**src/rtl/sobel_window_scanner.sv**
```systemverilog
// -----------------------------------------------------------------------------
// sobel_window_scanner
//
// Walks a 3x3 window across a frame held in the upstream window memory, in
// raster order, one window position per cycle. For every position it computes
// the Sobel gradient magnitude |Gx|+|Gy|, saturated to 8 bits, and a
// thresholded edge bit.
//
// Ports:
//   clk, rst          clock and synchronous active-high reset
//   start             single-cycle pulse, accepted only when idle
//   H, W              frame height/width, captured on an accepted start
//   data0..data8      window bytes from the memory, row-major, registered there
//   read_H, read_W    window top-left address to the memory
//   mem_ready         memory read-enable (low lets the loader write)
//   out_pixel         saturated gradient magnitude
//   out_edge          out_pixel >= THRESH
//   out_valid         output qualifier (no backpressure)
//   out_row, out_col  top-left coordinates of the window behind the output
//   busy              high from scan entry until the done cycle ends
//   done              single-cycle completion pulse
//
// Pipeline: address issued in cycle n -> memory data in n+1 -> |Gx|,|Gy|
// registered at end of n+1 -> output registered at end of n+2 (visible n+3).
// -----------------------------------------------------------------------------
module sobel_window_scanner #(
    parameter int THRESH = 128
) (
    input  logic        clk,
    input  logic        rst,
    input  logic        start,
    input  logic [15:0] H,
    input  logic [15:0] W,
    input  logic [7:0]  data0,
    input  logic [7:0]  data1,
    input  logic [7:0]  data2,
    input  logic [7:0]  data3,
    input  logic [7:0]  data4,
    input  logic [7:0]  data5,
    input  logic [7:0]  data6,
    input  logic [7:0]  data7,
    input  logic [7:0]  data8,
    output logic [15:0] read_H,
    output logic [15:0] read_W,
    output logic        mem_ready,
    output logic [7:0]  out_pixel,
    output logic        out_edge,
    output logic        out_valid,
    output logic [15:0] out_row,
    output logic [15:0] out_col,
    output logic        busy,
    output logic        done
);

    // Threshold clamped into 9 bits so any THRESH above 255 simply never fires.
    localparam logic [8:0] THRESH_9 = (THRESH > 255) ? 9'd256 : 9'(THRESH);

    typedef enum logic [1:0] {
        ST_IDLE,
        ST_SCAN,
        ST_DRAIN,
        ST_DONE
    } state_t;

    state_t      state_reg, state_next;
    logic [15:0] hl_reg, wl_reg;
    logic [15:0] row_reg, col_reg;
    logic [1:0]  drain_cnt_reg;

    logic        degenerate;
    logic        last_col;
    logic        last_pos;
    logic        issue;

    // Frames smaller than one window produce no reads at all.
    assign degenerate = (H < 16'd3) || (W < 16'd3);
    assign last_col   = (col_reg == wl_reg - 16'd3);
    assign last_pos   = last_col && (row_reg == hl_reg - 16'd3);

    // ---------------------------------------------------------------- FSM ---
    always_ff @(posedge clk) begin
        if (rst) begin
            state_reg <= ST_IDLE;
        end else begin
            state_reg <= state_next;
        end
    end

    always_comb begin
        state_next = state_reg;
        case (state_reg)
            ST_IDLE:  if (start) state_next = degenerate ? ST_DONE : ST_SCAN;
            ST_SCAN:  if (last_pos) state_next = ST_DRAIN;
            ST_DRAIN: if (drain_cnt_reg == 2'd2) state_next = ST_DONE;
            ST_DONE:  state_next = ST_IDLE;
            default:  state_next = ST_IDLE;
        endcase
    end

    always_comb begin
        mem_ready = 1'b0;
        busy      = 1'b0;
        done      = 1'b0;
        case (state_reg)
            ST_SCAN:  begin mem_ready = 1'b1; busy = 1'b1; end
            ST_DRAIN: begin mem_ready = 1'b1; busy = 1'b1; end
            ST_DONE:  begin busy = 1'b1; done = 1'b1; end
            default:  ;
        endcase
    end

    // ------------------------------------------------- address generation ---
    always_ff @(posedge clk) begin
        if (rst) begin
            hl_reg        <= '0;
            wl_reg        <= '0;
            row_reg       <= '0;
            col_reg       <= '0;
            drain_cnt_reg <= '0;
        end else begin
            case (state_reg)
                ST_IDLE: begin
                    if (start) begin
                        hl_reg  <= H;
                        wl_reg  <= W;
                        row_reg <= '0;
                        col_reg <= '0;
                    end
                end
                ST_SCAN: begin
                    drain_cnt_reg <= '0;
                    // Address stays on the final position through DRAIN.
                    if (!last_pos) begin
                        if (last_col) begin
                            col_reg <= '0;
                            row_reg <= row_reg + 16'd1;
                        end else begin
                            col_reg <= col_reg + 16'd1;
                        end
                    end
                end
                ST_DRAIN: drain_cnt_reg <= drain_cnt_reg + 2'd1;
                default:  ;
            endcase
        end
    end

    assign read_H = row_reg;
    assign read_W = col_reg;
    assign issue  = (state_reg == ST_SCAN);

    // ------------------------------------------- valid/coordinate delay line ---
    // Index 0: data arriving from memory, 1: gradients registered, 2: output.
    logic [2:0]  pipe_valid_reg;
    logic [15:0] pipe_row_reg [3];
    logic [15:0] pipe_col_reg [3];

    always_ff @(posedge clk) begin
        if (rst) begin
            pipe_valid_reg <= '0;
            for (int i = 0; i < 3; i++) begin
                pipe_row_reg[i] <= '0;
                pipe_col_reg[i] <= '0;
            end
        end else begin
            pipe_valid_reg  <= {pipe_valid_reg[1:0], issue};
            pipe_row_reg[0] <= row_reg;
            pipe_col_reg[0] <= col_reg;
            for (int i = 1; i < 3; i++) begin
                pipe_row_reg[i] <= pipe_row_reg[i-1];
                pipe_col_reg[i] <= pipe_col_reg[i-1];
            end
        end
    end

    // ------------------------------------------------- stage 1: gradients ---
    // Each gradient is split into its positive and negative weighted sums
    // (both <= 1020, fit in 10 bits) so the absolute value is a plain
    // compare-and-subtract without any signed arithmetic.
    logic [9:0] gx_pos, gx_neg, gy_pos, gy_neg;
    logic [9:0] abs_gx_next, abs_gy_next;
    logic [9:0] abs_gx_reg, abs_gy_reg;

    always_comb begin
        gx_pos = {2'b00, data2} + {1'b0, data5, 1'b0} + {2'b00, data8};
        gx_neg = {2'b00, data0} + {1'b0, data3, 1'b0} + {2'b00, data6};
        gy_pos = {2'b00, data6} + {1'b0, data7, 1'b0} + {2'b00, data8};
        gy_neg = {2'b00, data0} + {1'b0, data1, 1'b0} + {2'b00, data2};
        abs_gx_next = (gx_pos >= gx_neg) ? (gx_pos - gx_neg) : (gx_neg - gx_pos);
        abs_gy_next = (gy_pos >= gy_neg) ? (gy_pos - gy_neg) : (gy_neg - gy_pos);
    end

    always_ff @(posedge clk) begin
        if (rst) begin
            abs_gx_reg <= '0;
            abs_gy_reg <= '0;
        end else begin
            abs_gx_reg <= abs_gx_next;
            abs_gy_reg <= abs_gy_next;
        end
    end

    // ---------------------------------------- stage 2: saturate, threshold ---
    logic [10:0] mag_sum;
    logic [7:0]  pixel_next;
    logic        edge_next;
    logic [7:0]  pixel_reg;
    logic        edge_reg;

    always_comb begin
        mag_sum    = {1'b0, abs_gx_reg} + {1'b0, abs_gy_reg};
        pixel_next = (mag_sum > 11'd255) ? 8'hFF : mag_sum[7:0];
        edge_next  = ({1'b0, pixel_next} >= THRESH_9);
    end

    always_ff @(posedge clk) begin
        if (rst) begin
            pixel_reg <= '0;
            edge_reg  <= 1'b0;
        end else begin
            pixel_reg <= pixel_next;
            edge_reg  <= edge_next;
        end
    end

    assign out_pixel = pixel_reg;
    assign out_edge  = edge_reg;
    assign out_valid = pipe_valid_reg[2];
    assign out_row   = pipe_row_reg[2];
    assign out_col   = pipe_col_reg[2];

endmodule

```
**config.mk**
```make
export PLATFORM = ihp-sg13g2
export DESIGN_NAME = sobel_window_scanner
export DESIGN_NICKNAME = d
export VERILOG_FILES = /design/src/rtl/sobel_window_scanner.sv
export SDC_FILE = /design/constraint.sdc
export NUM_CORES = 1
export LEC_CHECK = 0
export ABC_AREA = 1
export BUFFER_PORTS_ARGS = -buffer_cell sg13g2_buf_2
export CAP_MARGIN = 25
export CORE_MARGIN = 22
export CORE_UTILIZATION = 40
export CTS_CLUSTER_DIAMETER = 80
export DETAILED_ROUTE_END_ITERATION = 8
export RECOVER_POWER = 25
export SYNTH_ARGS = -nofsm -noshare
export SYNTH_HDL_FRONTEND = slang
export SYNTH_SLANG_ARGS = --single-unit
```
**constraint.sdc**
```tcl
create_clock -name clk -period 5.8 [get_ports clk]
set_input_delay 0.87 -clock clk [delete_from_list [all_inputs] [get_ports clk]]
set_output_delay 0.87 -clock clk [all_outputs]
set_load 0.01 [all_outputs]
```
# Yosys cells after proc, flatten, opt, wreduce, memory -nomap -nowiden
# Memories as Yosys holds them, arrays and structs flattened.
# Cells that the tools add are included.
dict set report word_totals {
  memories 2
  out_inout_bits 77
  elab_cells 93
  ramBits 96
  input_bits 107
  regBits 100
}
# name words word_bits read_ports rd_ports_with_merged_regs write_ports line
set mem_list {}
lappend mem_list {pipe_col_reg 3 16 3 0 3 156} ;# logic [15:0] pipe_col_reg [3];
lappend mem_list {pipe_row_reg 3 16 3 0 3 155} ;# logic [15:0] pipe_row_reg [3];
dict set report op_classes {
  add_sub_neg 18
  mux 28
  n_reduce_logical 11
  n_bitwise 6
  order_cmp 6
  eq_ne 11
}
# op n
set op_table {}
lappend op_table {{16-bit two-way mux} 11}
lappend op_table {{16-bit one-hot mux with 2 select lines} 2}
lappend op_table {{10-bit by 8-bit adder with 10-bit output} 4}
lappend op_table {{8-bit by 9-bit adder with 10-bit output} 4}
lappend op_table {{10-bit subtractor} 4}
lappend op_table {{16-bit by 1-bit adder with 16-bit output, second input constant} 2}
lappend op_table {{16-bit == test} 2}
lappend op_table {{16-bit by 2-bit less-than comparator with 1-bit output, second input constant} 2}
lappend op_table {{16-bit by 2-bit subtractor with 16-bit output, second input constant} 2}
lappend op_table {{10-bit >= comparator} 2}
lappend op_table {{10-bit two-way mux} 2}
lappend op_table {{10-bit by 10-bit adder with 11-bit output} 1}
lappend op_table {{11-bit by 8-bit greater-than comparator with 1-bit output, second input constant} 1}
lappend op_table {{2-bit inequality test, second input constant} 5}
lappend op_table {{8-bit >= comparator, second input constant} 1}
lappend op_table {{2-bit two-way mux} 4}
lappend op_table {{8-bit two-way mux} 1}
lappend op_table {{2-bit one-hot mux with 4 select lines} 1}
lappend op_table {{2-bit == test, second input constant} 3}
lappend op_table {{1-bit two-way mux} 6}
lappend op_table {{1-bit OR} 6}
lappend op_table {{3-bit AND reduction} 2}
lappend op_table {{2-bit one-hot mux with 2 select lines} 1}
lappend op_table {{4-bit AND reduction} 1}
lappend op_table {{9 further kinds} 10}

# Logic depth before layout (Yosys ltp)
# Gate-level depths: netlist of run 1.
dict set report logic_depth {
  word_depth 5
  depth_mapped 28
}

# Least setup slack after synthesis of run 1
# Ideal clock, no wire load.
dict set report synth_path {
  path_type {input port to flip-flop}
  startpoint {input data0[1]}
  endpoint {register abs_gx_reg[4]}
  n_path_buf 3
  required_ps 5676
  setup_time_ps 124
  stages 23
  path_slack_ps 2965
  t_arrival_ps 2711
  cell_sequence {buf_4 > xnor2_1 > xnor2_1 > nor2_1 > a21o_1 > nand2_1 > nand2_1 > nand2_1 > nand2_1 > nand2_1 > nand2_1 > xor2_1 > or2_1 > buf_1 > nand2_1 > inv_1 > nand3_1 > nand3_1 > nand2_2 > buf_4 > o21ai_1 > o21ai_1 > a21oi_1}
}
dict set report synth_between {
  elab_chain_len 4
  elab_cells_between_ends 6
}
# item line
set synth_lines {}
lappend synth_lines {{from (decl)} 34} ;# input logic [7:0] data0,
lappend synth_lines {{8-bit by 9-bit adder with 10-bit output *} 186} ;# gx_neg = {2'b00, data0} + {1'b0, data3, 1'b0} + {2'b00, data6};
lappend synth_lines {{10-bit by 8-bit adder with 10-bit output *} 186}
lappend synth_lines {{10-bit subtractor or 10-bit >= comparator (tied branches)} 189} ;# abs_gx_next = (gx_pos >= gx_neg) ? (gx_pos - gx_neg) : (gx_neg - gx_pos);
lappend synth_lines {{10-bit two-way mux *} 189}
lappend synth_lines {{to (signal assigned)} 198} ;# abs_gx_reg <= abs_gx_next;
lappend synth_lines {{to (decl)} 182} ;# logic [9:0] abs_gx_reg, abs_gy_reg;
# Mark *: on every way between the ends. The rest lies on a longest branch, timed or not.
# A chain may end at the register's enable or synchronous reset.

# Worst setup path after layout of run 1
dict set report layout_path {
  startpoint {input data0[2]}
  endpoint {register abs_gy_reg[7]}
}
dict set report layout_between {
  elab_chain_len 4
  elab_cells_between_ends 6
}
# item line
set layout_lines {}
lappend layout_lines {{8-bit by 9-bit adder with 10-bit output *} 188} ;# gy_neg = {2'b00, data0} + {1'b0, data1, 1'b0} + {2'b00, data2};
lappend layout_lines {{10-bit by 8-bit adder with 10-bit output *} 188}
lappend layout_lines {{10-bit subtractor or 10-bit >= comparator (tied branches)} 190} ;# abs_gy_next = (gy_pos >= gy_neg) ? (gy_pos - gy_neg) : (gy_neg - gy_pos);
lappend layout_lines {{10-bit two-way mux *} 190}
lappend layout_lines {{to (signal assigned)} 199} ;# abs_gy_reg <= abs_gy_next;
lappend layout_lines {{to (decl)} 182}
# Marked as above.

==> impl_metrics.tcl, run 1 <==
set metrics [dict create \
    outcome "finished, violations left" \
    violations "max-fanout violations" \
    ant_nets 0 \
    clkLatencyLatePin_ns 0.37 \
    track_usage_pct 6.56 \
    p_leak_nw 1780 \
    num_vias 9405 \
    p_sw_mw 1.20 \
    fin_hold_ws_ns 0.253 \
    drc 0 \
    antenna_found_initial 0 \
    wl_per_cell_um 19.7 \
    die_area_um2 74200 \
    area_growth_pct 20.2 \
    arrival_ns 3.28 \
    drive_above_1_share_pct 13.5 \
    wl_metal2_mm 19.2 \
    drv_fanout 1 \
    rsz0062_at_grt "no" \
    post-cts-setup-buffers 0 \
    n_tap_cell 0 \
    pwr-share-seq_pct 45.5 \
    cts_root_buffer "buf_8" \
    grt_pass1_wl_mm 57.5 \
    critPathMaxFanout 8 \
    crit_top_cell "nand2_1" \
    hpwl_mm 30.8 \
    peakVddDrop_v 0.00218 \
    grt_max_degree 17 \
    maxCapViolations 0 \
    initial_core_util_pct 40.4 \
    final_nets 1973 \
    place_inst 1815 \
    finClkSkew_ns 0.0103 \
    core_um2 51700 \
    hp-class "flip-flop to flip-flop" \
    path_delay_family "simple AND/OR/NAND/NOR gates" \
    n_antenna_cell 0 \
    start_kind "primary input" \
    finalHoldViolCount 0 \
    clockBufferDepth 3 \
    htreeDepth 5 \
    place.gp.congestion 0.552 \
    power.density_nw_per_um2 180 \
    final_common_cell "nand2_1" \
    fmax_ghz 0.329 \
    fillCellCount 3108 \
    setup_violations 0 \
    metal3_wirelength_mm 16.7 \
    dr.max_layer_used "Metal4" \
    syn_inst 1475 \
    clk_pin_slew_ns 0.03 \
    dieWidth_um 272 \
    cts_made_buffers 49 \
    tritoncts "done" \
    port_buffers 175 \
    drt-pass1-iter-count 5 \
    grt-ovfl-total 0 \
    clkPwrFrac_pct 26.9 \
    period_needed_ns 3.04 \
    row_count 60 \
    vias_per_cell 5.04 \
    grt_pass1_vias 9575 \
    power_mw 4.51 \
    slowest_stage "o21ai_1" \
    totalWireLength_mm 36.8 \
    setup-tns-final_ns 0 \
    avgSynthCellArea_um2 14.1 \
    syn_area_um2 20900 \
    io_pins 184 \
    final-instance-count-excl-fill 1866 \
    p_comb_share_pct 27.6 \
    hold_buffers 0 \
    layout_common_cells "nand2_1, inv_1, dfrbpq_1, tiehi, buf_2" \
    max_stage_delay_ns 0.20 \
    cp.required_ns 6.05 \
    swShare_pct 26.7 \
    intPower_mw 3.30 \
    pre_cts_slack_ns 2.36 \
    slew_headroom_pct 89.1 \
    metal4_wirelength_um 788 \
    ys_types 31 \
    path_buf_inv 2 \
    cts_resized 0 \
    finalCritPeriodShare_pct 52.3 \
    ys_seq_elements 194 \
    cts.sinks 194 \
    worst_pin_slew_ns 0.273 \
    ys_warn_count 3 \
    path_class "primary input to flip-flop" \
    end_kind "flip-flop" \
    die_h_um 272 \
    yosysSeqAreaShare_pct 45.5 \
    first_iter_violations 348 \
    slew_viol_final 0 \
    ys_dominant_reg_cell "dfrbpq_1" \
    layout_setup_ws_ns 2.76 \
]
## per-layer routing
metal	up-vias	global-route usage [%]
Metal1	5326	-
Metal2	3937	15.6
Metal3	142	11.0
Metal4	0	0.0236
Metal5	-	0
## synth_stat cells, drive strengths merged, types with 4 or more instances
| cell | number | share of area (%) |
|---|---|---|
| dfrbpq | 194 | 46 |
| and2 | 11 | 0.48 |
| nand2 | 246 | 8.7 |
| a21o | 4 | 0.24 |
| nor3 | 32 | 1.7 |
| nand4 | 12 | 0.63 |
| or2 | 5 | 0.22 |
| xor2 | 64 | 4.5 |
| a22oi | 4 | 0.21 |
| inv | 196 | 5.1 |
| nand3 | 54 | 2.3 |
| xnor2 | 115 | 8.0 |
| nand2b | 20 | 0.87 |
| o21ai | 115 | 5.0 |
| nor2 | 141 | 5.0 |
| nor2b | 87 | 3.8 |
| nor4 | 12 | 0.68 |
| a21oi | 87 | 3.8 |
| buf | 71 | 2.9 |
## layout make-up
class	count	area [µm²]	area share (%)
Multi-Input combinational cell	1013	9690	38.6
Sequential cell	194	9500	37.9
Timing Repair Buffer	218	1890	7.54
Clock buffer	49	1500	6.00
Tie cell	194	1410	5.61
Inverter	196	1070	4.27
Clock inverter	2	10.9	0.0434
## path summary, 6_finish.rpt
path | from | end | slack (ns) | cells after the start
worst max-delay path | data0[2] | abs_gy_reg[7] | 2.76 | 25
worst min-delay path | pipe_col_reg[0][13] | pipe_col_reg[0][29] | 0.25 | 1
worst max register to register | wl_reg[1] | read_H[9] | 2.96 | 22
worst min register to register | pipe_col_reg[0][13] | pipe_col_reg[0][29] | 0.25 | 1
## worst reg2reg max path, stage delays in order (launching register included)
cell	delay, ns
dfrbpq_1	0.20
nand2_2	0.06
nand3_1	0.15
nand3b_1	0.21
nor2_2	0.15
nand4_1	0.21
nor2_2	0.13
nand2_2	0.09
nor3_2	0.12
inv_1	0.05
nand2_1	0.04
xnor2_1	0.07
nor4_2	0.10
nand3_1	0.16
nand2b_1	0.13
nand2_2	0.07
nand2_2	0.11
nand2_2	0.07
buf_1	0.16
buf_1	0.20
nor3_1	0.11
nor2_1	0.07
nor3_1	0.04
## per-stage QoR
stage | instance area, µm² | utilization (%)
floorplan | 22300 | -
global placement | 23600 | 45.6
detailed placement | 23600 | 45.6
CTS | 25100 | 48.5
global route | 25100 | 48.5
finish | 25100 | 48.5
## power by group through the flow
stage / Sequential [mW] / Combinational, mW / Clock, mW
floorplan: 2.07 / 0.982 / 0
global placement: 2.06 / 1.22 / 0
detailed placement: 2.07 / 1.24 / 0
CTS: 2.05 / 1.25 / 1.24
global route: 2.06 / 1.42 / 1.29
finish: 2.05 / 1.24 / 1.21
## cell families after synthesis
logic type	after synthesis	synth area share, %
AO/OA/AOI/OAI	210	9.26
XOR/XNOR	179	12.5
buffers and inverters	267	7.98
flip-flops	194	45.5
other	1	0.0348
AND/OR/NAND/NOR	624	24.7
(Power assumes the default switching activity.)
==> inputs of run 2 (changes only) <==
==> constraint.sdc (replaced) <==
create_clock -name clk -period 2.5 [get_ports clk]
set_input_delay 0.375 -clock clk [delete_from_list [all_inputs] [get_ports clk]]
set_output_delay 0.375 -clock clk [all_outputs]
set_load 0.01 [all_outputs]
==> impl_metrics.tcl, run 2 (synthesized netlist as in run 1, its figures left out) <==
set metrics [dict create \
    outcome "finished, violations left" \
    violations "max-fanout violations" \
    drt-pass1-iter-count 4 \
    tritoncts "done" \
    finalCritPeriodShare_pct 95.9 \
    clkLatencyLatePin_ns 0.38 \
    ant_nets 0 \
    rsz0062_at_grt "yes" \
    final_cell_area_um2 26500 \
    worst_pin_slew_ns 0.262 \
    worstPathCellList "nand2_2, nand3_1, nand3b_1, nor2_2, buf_1, xnor2_1, xnor2_1, nor4_2, nand4_1, nor4_2, nand3_1, buf_1, nand2_1, nand2_2, buf_2, buf_1, nor2_2, nor2_1, nor3_1" \
    start_kind "flip-flop" \
    n_tap_cell 0 \
    finalHoldViolCount 0 \
    ff2ff_setup_slack_ns 0.10 \
    fmax_ghz 0.417 \
    crit_top_cell "buf_1" \
    num_vias 9792 \
    power_mw 10.9 \
    first_iter_violations 393 \
    vias_per_cell 4.85 \
    maxCapViolations 0 \
    path_delay_family "simple AND/OR/NAND/NOR gates" \
    slew_headroom_pct 89.6 \
    power.density_nw_per_um2 413 \
    drv_fanout 1 \
    place.gp.congestion 0.555 \
    clk_pin_slew_ns 0.03 \
    grt-ovfl-total 0 \
    hpwl_mm 32.1 \
    worstReg2RegStart "wl_reg[0]" \
    die_h_um 272 \
    io_pins 184 \
    grt_pass1_wl_mm 59.7 \
    fillCellCount 3072 \
    area_growth_pct 26.9 \
    htreeDepth 5 \
    p_leak_nw 1700 \
    totalWireLength_mm 38.4 \
    drive_above_1_share_pct 15.1 \
    min-delay-start "rst" \
    slowest_stage "nor4_2" \
    slew_viol_final 0 \
    cp.required_ns 2.75 \
    cp-startpoint "wl_reg[0]" \
    path_buf_inv 4 \
    cts.sinks 194 \
    finClkSkew_ns 0.0219 \
    max_stage_delay_ns 0.20 \
    cts_root_buffer "buf_8" \
    layout_common_cells "nand2_1, inv_1, tiehi" \
    final_common_cell "nand2_1" \
    critPathMaxFanout 5 \
    period_needed_ns 2.40 \
    place_inst 1941 \
    cts_made_buffers 49 \
    core_um2 51700 \
    drc 0 \
    final-instance-count-excl-fill 2020 \
    die_area_um2 74200 \
    end_kind "flip-flop" \
    path_class "flip-flop to flip-flop" \
    hp-class "primary input to flip-flop" \
    grt_pass1_vias 9926 \
    final_core_util_pct 51.2 \
    antenna_found_initial 0 \
    initial_core_util_pct 40.4 \
    port_buffers 175 \
    arrival_ns 2.65 \
    wl_per_cell_um 19.0 \
    dieWidth_um 272 \
    setup_violations 0 \
    row_count 60 \
    placed_area_um2 24500 \
    final_nets 2127 \
    peakVddDrop_v 0.0138 \
    clockBufferDepth 3 \
    n_antenna_cell 0 \
    track_usage_pct 6.82 \
    grt_max_degree 17 \
]
==> run 2: per-stage QoR <==
stage | worst slack [ns] | TNS, ns | hold WS [ns]
2_1_floorplan | 0.160 | 0 | 0.246
3_3_place_gp | -0.0559 | -0.652 | 0.248
3_5_place_dp | -0.0969 | -1.73 | 0.248
4_1_cts | 0.00827 | 0 | 0.188
5_1_grt | -0.123 | -2.25 | 0.151
6_report | 0.102 | 0 | 0.204
==> run 2: final timing paths <==
path | cells after the start | endpoint
max reg2reg | 19 | read_H[1]
max | 19 | read_H[1]
min | 2 | pipe_row_reg[0][8]
min reg2reg | 1 | pipe_col_reg[0][30]
==> run 2: final cells by class <==
type | count | area (µm²) | area share (%)
tie | 194 | 1410 | 5.32
inverter | 196 | 1080 | 4.07
multi-input combinational | 1013 | 9850 | 37.2
clock buffer | 49 | 1500 | 5.68
sequential | 194 | 9510 | 35.9
timing repair buffer | 372 | 3130 | 11.8
clock inverter | 2 | 10.9 | 0.0411
==> run 2: timing repair <==
action	CTS	global route
pin swaps	3	24
endpoints found under the setup margin	24	39
hold buffers	0	0
setup buffers	5	23
resized for setup	3	45
==> run 2: per-layer routing <==
layer / GRT usage (%) / wire length, µm / up-vias
Metal5: 0 / 0 / -
Metal3: 11.0 / 16800 / 108
Metal4: 0 / 595 / 0
Metal1: - / - / 5643
Metal2: 16.9 / 21100 / 4041
==> run 2: power by group <==
group | internal (mW) | switching (mW)
combinational | 1.43 | 1.94
sequential | 4.66 | 0.0967
clock | 1.90 | 0.908
total | 8.00 | 2.94
==> run 2: worst reg2reg max path, delay by kind of cell (launching register included) <==
| kind | cells | stage delay [ns] |
|---|---|---|
| buffers and inverters | 4 | 0.41 |
| XOR/XNOR | 2 | 0.21 |
| flip-flops | 1 | 0.19 |
| AND/OR/NAND/NOR | 13 | 1.47 |
==> inputs of run 3 (changes only) <==
--- a/config.mk
+++ b/config.mk
@@ -5,13 +5,12 @@
 export SDC_FILE = /design/constraint.sdc
 export NUM_CORES = 1
 export LEC_CHECK = 0
-export ABC_AREA = 1
 export BUFFER_PORTS_ARGS = -buffer_cell sg13g2_buf_2
 export CAP_MARGIN = 25
-export CORE_MARGIN = 22
 export CORE_UTILIZATION = 40
 export CTS_CLUSTER_DIAMETER = 80
 export DETAILED_ROUTE_END_ITERATION = 8
+export GPL_TIMING_DRIVEN = 0
 export RECOVER_POWER = 25
 export SYNTH_ARGS = -nofsm -noshare
 export SYNTH_HDL_FRONTEND = slang
==> impl_metrics.tcl, run 3 <==
set metrics [dict create \
    final_cell_area_um2 32800 \
    peakVddDrop_v 0.00922 \
    clkLatencyLatePin_ns 0.38 \
    p_sw_mw 2.96 \
    grt_pass1_vias 12834 \
    cp-startpoint "data6[2]" \
    max_stage_delay_ns 0.21 \
    end_kind "flip-flop" \
    synth_top_area_share_pct 36.2 \
    n_tap_cell 0 \
    cts_made_buffers 49 \
    cts.sinks 194 \
    worstPathCellList "buf_16, xor2_1, xor2_1, buf_4, o21ai_1, buf_4, nand3_1, a221oi_1, buf_4, o21ai_1, buf_2, a21o_1, a22oi_1, nand4_1, nand4_1, nand4_1, a22oi_1, buf_8, buf_16, nand3b_1, nand4_1, mux2_1" \
    htreeDepth 5 \
    die_h_um 291 \
    yosysSeqAreaShare_pct 36.2 \
    grt-ovfl-total 0 \
    n_antenna_cell 0 \
    swShare_pct 26.3 \
    slew_headroom_pct 86.4 \
    pre_cts_slack_ns -1.32 \
    setup_violations 20 \
    ys_types 41 \
    crit_top_cell "nand4_1" \
    hold_buffers 0 \
    grt_max_degree 17 \
    p_leak_nw 2160 \
    critPathMaxFanout 7 \
    clockBufferDepth 3 \
    hpwl_mm 43.8 \
    num_vias 13602 \
    hp-class "primary input to flip-flop" \
    synthTopCellsByCount "dfrbpq_1, buf_1, nand2_1" \
    arrival_ns 3.16 \
    totalWireLength_mm 54.9 \
    layout_common_cells "buf_1, tiehi, dfrbpq_1" \
    vias_per_cell 5.55 \
    use_metal4_pct 0.419 \
    metal3_usage_pct 12.3 \
    grt_pass1_wl_mm 83.7 \
    finClkSkew_ns 0.00921 \
    antenna_found_initial 0 \
    ys_dominant_reg_cell "dfrbpq_1" \
    worstReg2RegStart "hl_reg[1]" \
    syn_inst 1871 \
    synth_area_leaders "dfrbpq_1, xnor2_1, buf_1, nand2_1, o21ai_1" \
    slowest_stage "a22oi_1" \
    globalRoutemetal2Util_pct 21.3 \
    final_nets 2558 \
    metal4_wirelength_mm 2.90 \
    intPower_mw 8.27 \
    maxCapViolations 0 \
    worst_pin_slew_ns 0.341 \
    die_area_um2 84700 \
    initial_core_util_pct 40.5 \
    p_comb_share_pct 33.8 \
    metal3_wirelength_mm 22.3 \
    first_iter_violations 841 \
    yosysMostFrequentCell "dfrbpq_1" \
    io_pins 184 \
    clk_pin_slew_ns 0.03 \
    period_needed_ns 2.90 \
    fmax_ghz 0.345 \
    row_count 67 \
    start_kind "primary input" \
    final_common_cell "buf_1" \
    drt-pass1-iter-count 5 \
    grt-busiest-layer "Metal2" \
    avgSynthCellArea_um2 14.0 \
    fin_hold_ws_ns 0.184 \
    layout_setup_ws_ns -0.401 \
    outcome "finished, violations left" \
    violations "max-fanout violations, negative setup slack" \
    wl_per_cell_um 22.4 \
    syn_area_um2 26200 \
    setup-tns-final_ns -5.73 \
    port_buffers 130 \
    ys_warn_count 3 \
    ant_nets 0 \
    power.density_nw_per_um2 343 \
    pwr-share-seq_pct 41.1 \
    slew_viol_final 0 \
    finalCritPeriodShare_pct 116 \
    min-delay-start "W[3]" \
    drc 0 \
    wl_metal2_mm 29.6 \
    place.gp.congestion 0.524 \
    clkPwrFrac_pct 25.0 \
    ys_seq_elements 194 \
    synth_top_cell_by_area "dfrbpq_1" \
    drive_above_1_share_pct 14.6 \
    track_usage_pct 8.25 \
    dieWidth_um 291 \
    placed_area_um2 29400 \
    cts_root_buffer "buf_8" \
    path_class "primary input to flip-flop" \
    cp.required_ns 2.76 \
    tritoncts "done" \
    power_mw 11.2 \
    rsz0062_at_grt "yes" \
    area_growth_pct 24.9 \
    drv_fanout 1 \
    core_um2 64700 \
    finalHoldViolCount 0 \
]
## run 3: changes by cell type after synthesis, moves of 27 or more
| cell | delta |
|---|---|
| inv_1 | -144 |
| a21oi_1 | +33 |
| buf_4 | +30 |
| nand4_1 | +30 |
| or2_1 | +27 |
| and2_1 | +30 |
| a21o_1 | +47 |
| nand2_1 | -49 |
| buf_2 | +28 |
| xnor2_1 | +31 |
| nor2b_1 | +29 |
| buf_1 | +125 |
## run 3: what timing repair did
action                                  4_1_cts  5_1_grt
gates resized for setup                      90       66
pin swaps                                    87      101
endpoints found under the hold margin         0        0
endpoints found under the setup margin       38       46
setup buffers                               109       72
## run 3: critical path, delay by kind of cell
family                 cells  cell delay (ns)
buffers and inverters      7             0.70
XOR/XNOR                   2             0.23
multiplexers               1             0.17
AND/OR/NAND/NOR            6             0.83
AO/OA/AOI/OAI              6             0.85
## run 3: stage by stage
stage / utilization, % / std cells
after floorplan: - / 2064
final: 50.7 / 2451
after CTS: 49.7 / 2401
after global placement: 44.8 / 2194
after global routing: 50.7 / 2451
after detailed placement: 45.4 / 2253
## run 3: power groups by stage
| stage | combinational (mW) | sequential, mW | clock, mW |
|---|---|---|---|
| after floorplan | 2.39 | 4.62 | 0 |
| after global placement | 2.99 | 4.65 | 0 |
| after detailed placement | 3.10 | 4.65 | 0 |
| after CTS | 3.54 | 4.62 | 2.87 |
| after global routing | 4.17 | 4.64 | 3.00 |
| final | 3.80 | 4.62 | 2.81 |
## run 3: cell families after synthesis
logic type                count (synthesis)  share of synthesized area, %
and+or+nand+nor                         790                          27.2
xor gates and xnor gates                203                          11.2
AOI/OAI and AO/OA                       352                          13.6
muxes                                    17                          1.18
buffers and inverters                   314                          10.5
other                                     1                        0.0277
DFF                                     194                          36.2
## run 3: path summary, 6_finish.rpt
path,end,slack (ns),depth (start not counted)
setup / recovery,abs_gx_reg[8],-0.40,22
hold / removal,wl_reg[3],0.18,3
setup reg to reg,read_H[14],-0.06,19
hold reg to reg,pipe_col_reg[0][29],0.25,1
## run 3: area by class of cell
| cell class | count | area [µm²] |
|---|---|---|
| Buffer | 238 | 2370 |
| Clock buffer | 49 | 1500 |
| Clock inverter | 2 | 10.9 |
| Fill cell | 3875 | 31900 |
| Inverter | 50 | 278 |
| Multi-Input combinational cell | 1362 | 14300 |
| Sequential cell | 194 | 9520 |
| Tie cell | 194 | 1410 |
| Timing Repair Buffer | 362 | 3330 |
## run 3: metal layers
metal / vias to the layer above / share of wire [%]
Metal5: - / 0
Metal4: 0 / 5.3
Metal3: 459 / 41
Metal2: 5840 / 54
Metal1: 7303 / -
